<file path="config.mk">
export PLATFORM = asap7
export DESIGN_NAME = km_sub_seq
export DESIGN_NICKNAME = d
export VERILOG_FILES = /design/src/rtl/km_sub_seq.sv
export SDC_FILE = /design/constraint.sdc
export NUM_CORES = 2
export LEC_CHECK = 0
export ABC_CLOCK_PERIOD_IN_PS = 1680
export BUFFER_PORTS_ARGS = -buffer_cell BUFx2_ASAP7_75t_R
export CAP_MARGIN = 40
export CELL_PAD_IN_SITES_DETAIL_PLACEMENT = 0
export CELL_PAD_IN_SITES_GLOBAL_PLACEMENT = 1
export CORE_ASPECT_RATIO = 1.2
export CORE_MARGIN = 1
export CORE_UTILIZATION = 50
export CORNER = TC
export CTS_BUF_LIST = BUFx8_ASAP7_75t_R BUFx16f_ASAP7_75t_R
export CTS_CLUSTER_DIAMETER = 5
export DETAILED_ROUTE_END_ITERATION = 7
export PLACE_DENSITY = 0.83
export SETUP_SLACK_MARGIN = 50.0
export SLEW_MARGIN = 20
export SYNTH_ARGS = -nofsm -noshare
export SYNTH_HDL_FRONTEND = slang
export SYNTH_SLANG_ARGS = --single-unit
export TNS_END_PERCENT = 10
</file>
<file path="constraint.sdc">
# times in ps, capacitances in fF
create_clock -name clk -period 1680 [get_ports clk]
set_clock_uncertainty 10 [all_clocks]
set_input_delay 336 -clock clk [delete_from_list [all_inputs] [get_ports clk]]
set_output_delay 336 -clock clk [all_outputs]
set_load 10 [all_outputs]
</file>
<file path="src/rtl/km_sub_seq.sv">
// Sequential Karatsuba / dual-product multiplier built around one shared
// pipelined (WIDTH+1)x(WIDTH+1) multiplier, with a valid/ready handshake on both sides.
module km_sub_seq #(
   parameter int WIDTH      = 16,
   parameter int MUL_STAGES = 2
) (
   input  logic               clk,
   input  logic               rst,
   input  logic               in_valid,
   output logic               in_ready,
   input  logic               mode,
   input  logic [2*WIDTH-1:0] a,
   input  logic [2*WIDTH-1:0] b,
   output logic               out_valid,
   input  logic               out_ready,
   output logic [4*WIDTH-1:0] out_data,
   output logic               out_mode
);

   localparam int HW = WIDTH + 1;
   localparam int PW = 2 * WIDTH + 2;
   localparam int RW = 4 * WIDTH;

   localparam logic [1:0] S_IDLE  = 2'd0;
   localparam logic [1:0] S_ISSUE = 2'd1;
   localparam logic [1:0] S_DRAIN = 2'd2;
   localparam logic [1:0] S_DONE  = 2'd3;

   // Tag travelling alongside each product: idx 0 = z0, 1 = z2, 2 = zs.
   typedef struct packed {
      logic       vld;
      logic [1:0] idx;
   } tag_t;

   logic [1:0]         state_q, state_d;
   logic [1:0]         cnt_q, cnt_d;
   logic [2*WIDTH-1:0] a_q, a_d, b_q, b_d;
   logic               mode_q, mode_d;
   tag_t               tag_q [MUL_STAGES];
   tag_t               tag_d [MUL_STAGES];
   logic [PW-1:0]      p_q   [MUL_STAGES];
   logic [PW-1:0]      p_d   [MUL_STAGES];
   logic [PW-1:0]      z0_q, z0_d, z2_q, z2_d;
   logic               out_valid_q, out_valid_d;
   logic [RW-1:0]      out_data_q, out_data_d;
   logic               out_mode_q, out_mode_d;

   logic               accept;
   logic               issuing;
   logic [1:0]         last_idx;
   logic [HW-1:0]      a_sum, b_sum;
   logic [HW-1:0]      mul_a, mul_b;
   tag_t               tag_in;
   logic               last_next;
   logic [PW-1:0]      p_out;
   tag_t               tag_out;
   logic [PW-1:0]      z1;
   logic [RW-1:0]      res_kara, res_dual;

   assign in_ready  = !rst && (state_q == S_IDLE) && (!out_valid_q || out_ready);
   assign accept    = in_valid && in_ready;
   assign issuing   = (state_q == S_ISSUE);
   assign last_idx  = mode_q ? 2'd2 : 2'd1;
   assign out_valid = out_valid_q;
   assign out_data  = out_data_q;
   assign out_mode  = out_mode_q;

   // Half sums carry one extra bit, so they cannot overflow.
   assign a_sum = {1'b0, a_q[WIDTH-1:0]} + {1'b0, a_q[2*WIDTH-1:WIDTH]};
   assign b_sum = {1'b0, b_q[WIDTH-1:0]} + {1'b0, b_q[2*WIDTH-1:WIDTH]};

   always_comb begin
      // NOTE: every always_comb output gets a default first so no latch is inferred.
      mul_a = '0;
      mul_b = '0;
      if (issuing) begin
         case (cnt_q)
            2'd0: begin
               mul_a = {1'b0, a_q[WIDTH-1:0]};
               mul_b = {1'b0, b_q[WIDTH-1:0]};
            end
            2'd1: begin
               mul_a = {1'b0, a_q[2*WIDTH-1:WIDTH]};
               mul_b = {1'b0, b_q[2*WIDTH-1:WIDTH]};
            end
            default: begin
               mul_a = a_sum;
               mul_b = b_sum;
            end
         endcase
      end
      tag_in.vld = issuing;
      tag_in.idx = issuing ? cnt_q : 2'd0;
   end

   always_comb begin
      p_d[0]   = {{HW{1'b0}}, mul_a} * {{HW{1'b0}}, mul_b};
      tag_d[0] = tag_in;
      for (int s = 1; s < MUL_STAGES; s++) begin
         p_d[s]   = p_q[s-1];
         tag_d[s] = tag_q[s-1];
      end
   end

   assign p_out     = p_q[MUL_STAGES-1];
   assign tag_out   = tag_q[MUL_STAGES-1];
   assign last_next = tag_d[MUL_STAGES-1].vld && (tag_d[MUL_STAGES-1].idx == last_idx);

   always_comb begin
      z0_d = z0_q;
      z2_d = z2_q;
      if (tag_out.vld && tag_out.idx == 2'd0) z0_d = p_out;
      if (tag_out.vld && tag_out.idx == 2'd1) z2_d = p_out;
   end

   // In DONE the last product sits at the multiplier output.
   assign z1       = p_out - z0_q - z2_q;
   assign res_kara = (RW'(z2_q) << (2 * WIDTH)) + (RW'(z1) << WIDTH) + RW'(z0_q);
   assign res_dual = {p_out[2*WIDTH-1:0], z0_q[2*WIDTH-1:0]};

   always_comb begin
      state_d     = state_q;
      cnt_d       = cnt_q;
      a_d         = a_q;
      b_d         = b_q;
      mode_d      = mode_q;
      out_valid_d = out_valid_q;
      out_data_d  = out_data_q;
      out_mode_d  = out_mode_q;

      if (out_valid_q && out_ready) out_valid_d = 1'b0;

      case (state_q)
         S_IDLE: begin
            if (accept) begin
               state_d = S_ISSUE;
               cnt_d   = 2'd0;
               a_d     = a;
               b_d     = b;
               mode_d  = mode;
            end
         end
         S_ISSUE: begin
            cnt_d = cnt_q + 2'd1;
            if (last_next)                state_d = S_DONE;
            else if (cnt_q == last_idx)   state_d = S_DRAIN;
         end
         S_DRAIN: begin
            if (last_next) state_d = S_DONE;
         end
         S_DONE: begin
            state_d     = S_IDLE;
            out_valid_d = 1'b1;
            out_mode_d  = mode_q;
            out_data_d  = mode_q ? res_kara : res_dual;
         end
         default: state_d = S_IDLE;
      endcase
   end

   always_ff @(posedge clk) begin
      // NOTE: sequential state uses non-blocking assignments only.
      if (rst) begin
         state_q     <= S_IDLE;
         cnt_q       <= '0;
         a_q         <= '0;
         b_q         <= '0;
         mode_q      <= 1'b0;
         z0_q        <= '0;
         z2_q        <= '0;
         out_valid_q <= 1'b0;
         out_data_q  <= '0;
         out_mode_q  <= 1'b0;
         for (int s = 0; s < MUL_STAGES; s++) begin
            tag_q[s] <= '0;
            p_q[s]   <= '0;
         end
      end else begin
         state_q     <= state_d;
         cnt_q       <= cnt_d;
         a_q         <= a_d;
         b_q         <= b_d;
         mode_q      <= mode_d;
         z0_q        <= z0_d;
         z2_q        <= z2_d;
         out_valid_q <= out_valid_d;
         out_data_q  <= out_data_d;
         out_mode_q  <= out_mode_d;
         for (int s = 0; s < MUL_STAGES; s++) begin
            tag_q[s] <= tag_d[s];
            p_q[s]   <= p_d[s];
         end
      end
   end

endmodule

</file>
# Yosys cells after proc, flatten, opt, wreduce, memory -nomap -nowiden
# Memory sizes are Yosys's and may differ from the RTL's.
# Cells that the tools add are included.
# op_classes
n_addsub,7
n_mul,1
eq_ne,10
mux,23
n_bitwise,4
n_reduce_logical,18
# ops
operator,count
$mux W34,2
$pmux W17 S2,2
$sub A34 B34 Y34,2
$add A64 B34 Y64,1
$add A64 B50 Y64,1
$mux W64,1
$add A16 B16 Y17,2
$mul A17 B17 Y34,1
$mux W17,2
$mux W2,7
$pmux W2 S4,1
$logic_and A1 B1 Y1,7
$eq A2 B1 Y1 const B,3
$logic_not A2 Y1,3
$mux W3,2
$mux W1,5
$eq A2 B2 Y1,2
$eq A2 B2 Y1 const B,2
$ne A2 B2 Y1 const B,2
$or A1 B1 Y1,4
$pmux W2 S2,1
$reduce_and A2 Y1,2
$reduce_bool A2 Y1,2
$ne A3 B1 Y1 const B,1
4 further kinds,5
# word_totals
register_bits,203
ramBits,74
in_bits,69
output_inout_bits,67
word_cells,75
memories,2
# memory_table
name,words,word_bits,rd,rd_ports_with_merged_regs,wr,line,source
p_q,2,34,2,0,2,41,logic [PW-1:0] p_q [MUL_STAGES];
tag_q,2,3,2,0,2,39,tag_t tag_q [MUL_STAGES];

# Longest topological paths before layout
# logic_depth
ltp_word,6
ltp_mapped,49
depth_no_buf,47

# Worst setup path after synthesis
# Ideal clock, no wire load.
# synth_timing
path_kind,register to register
from,register a_q[16]
to,memory p_q[0][32] (netlist name)
setup_time_ps,17.2
arrival_time_ps,1464.8
required_ps,1652.8
path_slack_ps,188.1
stages_incl_launch_ff,49
n_path_buf,2
synth_period_minus_slack_ps,1491.9
cell_sequence,DFFHQNx1 OR2x2 BUFx2 FAx1 INVx1 MAJx2 MAJx2 OA211x2 OR5x1 AND4x1 OA222x2 MAJx2 OR2x2 AO222x2 AND2x2 XOR2x2 AOI211x1 AO21x1 [13 not listed] INVx1 FAx1 AO221x1 INVx1 AO221x1 NAND2x1 MAJx2 AO21x1 OA21x2 AO21x1 NAND2x1 AO221x1 AND3x1 AO32x1 AO21x1 MAJx2 XOR2x1 AND2x2
# synth_rtl
item,line,source
"start, declared",37,"logic [2*WIDTH-1:0] a_q, a_d, b_q, b_d;"
"start signal, assigned",166,a_q <= '0;
"start signal, assigned",181,a_q <= a_d;
"end, declared",41,

==> impl_metrics.env <==
export IMPL_status="finished clean"
export IMPL_h_tree_depth=2
export IMPL_slew_viol_final=0
export IMPL_grt_pass1_vias=27350
export IMPL_r2r_start="a_q[16]"
export IMPL_grt_overflow=0
export IMPL_rsz0062_at_grt="false"
export IMPL_port_buffers=135
export IMPL_drv_cap=0
export IMPL_antennaDiodeCount=0
export IMPL_gp_congestion=0.5884
export IMPL_fin_crit_ps=1551
export IMPL_dr_wl_m4_um=537
export IMPL_min_path_cells=1
export IMPL_fin_crit_sh_pct=92.35
export IMPL_async_reset_ff_share_pct=0
export IMPL_cts_tree="done"
export IMPL_grt_max_degree=126
export IMPL_synth_area_um2=430.2
export IMPL_drt_initial_drc_count=710
export IMPL_critPathArrivalTime_ps=1619
export IMPL_wl_um=9176
export IMPL_max_freq_mhz=644.6
export IMPL_synthesis_instances=3659
export IMPL_relSlewSlack_pct=26.64
export IMPL_critical_path_most_common_cell="FAx1"
export IMPL_hp_class="flop to flop"
export IMPL_start_util_pct=50.52
export IMPL_rows=118
export IMPL_fp_dieW_um=28.78
export IMPL_synth_top_cell_area_share_pct=18.78
export IMPL_endpoint_kind="flop"
export IMPL_avgRoutedWirePerCell_um=2.311
export IMPL_vias_per_cell=7.455
export IMPL_yosysWarnings=1
export IMPL_core_region_area_um2=851.6
export IMPL_path_clk_slew_ps=14
export IMPL_r2r_cells=45
export IMPL_first_pass_iters=5
export IMPL_min_to="p_q[0][50]"
export IMPL_worstHoldStart="p_q[0][16]"
export IMPL_setup_tns_ps=0
export IMPL_syn_num_nets=3981
export IMPL_synth_seq_cells=277
export IMPL_setup_ws_ps=128.6
export IMPL_synth_seq_area_share_pct=18.78
export IMPL_hpwl_um=7461
export IMPL_path_class="flop to flop"
export IMPL_setup_viol=0
export IMPL_clock_latency_ps=100
export IMPL_syn2layout_area_growth_pct=5.853
export IMPL_power_leakage_nw=447.4
export IMPL_tightestPinTransition_ps=234.7
export IMPL_r2r_end="p_q[0][32]"
export IMPL_cp_slowest_cell="FAx1"
export IMPL_start_kind="flop"
export IMPL_hold_buffers=0
export IMPL_wl_m3_um=5379
export IMPL_cts_resized=0
export IMPL_m2_length_um=3062
export IMPL_drive_gt1_share_pct=37.33
export IMPL_irDropWorstVdd_mv=1.535
export IMPL_synth_ff_type="DFFHQNx1"
export IMPL_grt_pass1_wl_um=14260
export IMPL_cp_data_required_time_ps=1747
export IMPL_hold_viol=0
export IMPL_synthTopCellsByArea="DFFHQNx1 (19%), FAx1 (12%), XNOR2x2 (7.1%), INVx1 (6.1%), AND2x2 (5.9%)"
export IMPL_ant_nets=0
export IMPL_clockRootBuffer="BUFx8"
export IMPL_synth_distinct_cells=50
export IMPL_clockBufferDepth=3
export IMPL_p_per_area_nw_per_um2=2241
export IMPL_track_usage_pct=11.20
export IMPL_pre_cts_slack_ps=103.6
export IMPL_die_area_um2=982.2
export IMPL_synth_area_per_cell_um2=0.1176
export IMPL_cts_sinks=277
export IMPL_pin_count=136
export IMPL_slowest_delay_ps=129
export IMPL_numCtsBuffers=39
export IMPL_drc=0
export IMPL_via_count=29600
export IMPL_fp_dieH_um=34.13
export IMPL_cts_setup_buffers=0
export IMPL_worstPathMaxFanout=13
export IMPL_nets=3966
export IMPL_synth_top_area_cell="DFFHQNx1"
export IMPL_r2r_setup_slack_ps=129
worst max path at each step:
| stage | from | end | slack [ps] |
|---|---|---|---|
| 3_3_place_gp | a_q[16] | p_q[0][32] | 119 |
| 5_1_grt | a_q[16] | p_q[0][32] | 69 |
| 6_report | a_q[16] | p_q[0][32] | 129 |
| 2_1_floorplan | a_q[16] | p_q[0][32] | 188 |
| 3_5_place_dp | a_q[16] | p_q[0][32] | 104 |
| 4_1_cts | a_q[16] | p_q[0][32] | 97 |
routing by layer:
layer  vias to the layer above  track usage, %  part of all wire (%)
M1                       11350               -                     -
M2                       16860           22.54                    33
M7                           -               0                     0
M4                         169           1.478                   5.9
M5                           0           1.701                   2.1
M3                        1230           27.63                    59
M6                           0               0                     0
final cells by class:
type | count | area (um2)
Fill cell | 4659 | 396.2
Multi-Input combinational cell | 2565 | 307.1
Clock buffer | 43 | 12.63
Sequential cell | 277 | 80.80
Clock inverter | 29 | 6.488
Tap cell | 296 | 8.631
Inverter | 601 | 26.35
Timing Repair Buffer | 160 | 13.41
critical path, delay by kind of cell (launching register included):
kind                       cells  cell delay, ps
DFF                            1              68
adders and majority gates     12             514
buffers and inverters          6             116
AOI/OAI and AO/OA             13             395
and+or+nand+nor               12             366
xor gates and xnor gates       2              54
synthesized netlist by cell type (2+ instances only):
| master | n |
|---|---|
| AND2x2 | 292 |
| AND3x1 | 186 |
| AND4x1 | 23 |
| AND5x1 | 7 |
| AO211x2 | 11 |
| AO21x1 | 179 |
| AO21x2 | 3 |
| AO221x1 | 21 |
| AO22x1 | 9 |
| AO31x2 | 3 |
| AO32x1 | 18 |
| AO32x2 | 2 |
| AOI211x1 | 33 |
| AOI21x1 | 47 |
| AOI221x1 | 4 |
| AOI22x1 | 8 |
| BUFx2 | 210 |
| BUFx3 | 2 |
| BUFx6f | 3 |
| DFFHQNx1 | 277 |
| FAx1 | 253 |
| INVx1 | 599 |
| INVx2 | 2 |
| MAJx2 | 90 |
| NAND2x1 | 233 |
| NAND3x1 | 18 |
| NOR2x1 | 141 |
| NOR3x1 | 11 |
| OA211x2 | 159 |
| OA21x2 | 142 |
| OA221x2 | 4 |
| OA222x2 | 6 |
| OA22x2 | 15 |
| OA31x2 | 9 |
| OA33x2 | 5 |
| OAI21x1 | 101 |
| OAI22x1 | 7 |
| OR2x2 | 92 |
| OR3x1 | 89 |
| OR4x1 | 23 |
| OR5x1 | 6 |
| XNOR2x1 | 7 |
| XNOR2x2 | 190 |
| XOR2x1 | 4 |
| XOR2x2 | 110 |
report_power, final:
group          internal (mW)  switching [mW]
clock                  0.172           0.115
sequential             0.216          0.0220
combinational          0.236           0.259
per-stage QoR:
stage                     cell area [um2]  instances  utilization, %  power [mW]  hold slack, ps
final                               455.4       3971           53.47       1.020           31.95
after global routing                455.4       3971           53.47       1.051           31.41
after CTS                           454.4       3967           53.36       1.021           31.08
after detailed placement            435.3       3895           51.12      0.7352           39.08
after global placement              434.5       3892           51.03      0.7331           38.93
after floorplan                     430.2       3659               -      0.6890           38.86
sequential cells by signal (all words and copies together) (netlist names):
register,cells
a_q,32
b_q,32
cnt_q,2
mode_q,1
out_data,64
out_mode,1
out_valid,1
p_q,68
state_q,2
tag_q,6
z0_q,34
z2_q,34
cell families (layout without fill, tap and decap cells):
group	Yosys count	count (layout)	share of synthesized area [%]
xor gates and xnor gates	311	311	11.63
adders and majority gates	343	343	14.75
DFF	277	277	18.78
and+or+nand+nor	1123	1123	23.59
buffers and inverters	817	833	9.845
AOI/OAI and AO/OA	788	788	21.41
layout by cell type (no fill, tap or decap), types with 5 or more instances in the layout:
cell      Yosys  routed
AO22x1        9       9
XNOR2x2     190     190
OA21x2      142     142
NOR2x1      141     141
BUFx16f       0      38
NOR3x1       11      11
MAJx2        90      90
AND3x1      186     186
OA222x2       6       6
BUFx8         0       8
OA31x2        9       9
AO221x1      21      21
OAI21x1     101     101
BUFx3         2      17
XOR2x2      110     110
AOI21x1      47      47
AO211x2      11      11
NAND2x1     233     233
OR4x1        23      23
XNOR2x1       7       7
AND5x1        7       7
OA33x2        5       5
BUFx2       210     134
AO21x1      179     179
AND2x2      292     292
DFFHQNx1    277     275
FAx1        253     253
OR2x2        92      92
OA22x2       15      15
AO32x1       18      18
AOI22x1       8       8
INVx2         2       7
INVx1       599     600
OR5x1         6       6
AOI211x1     33      33
NAND3x1      18      18
OAI22x1       7       7
OR3x1        89      89
OA211x2     159     159
AND4x1       23      23
Power figures use the tool's default switching activity.
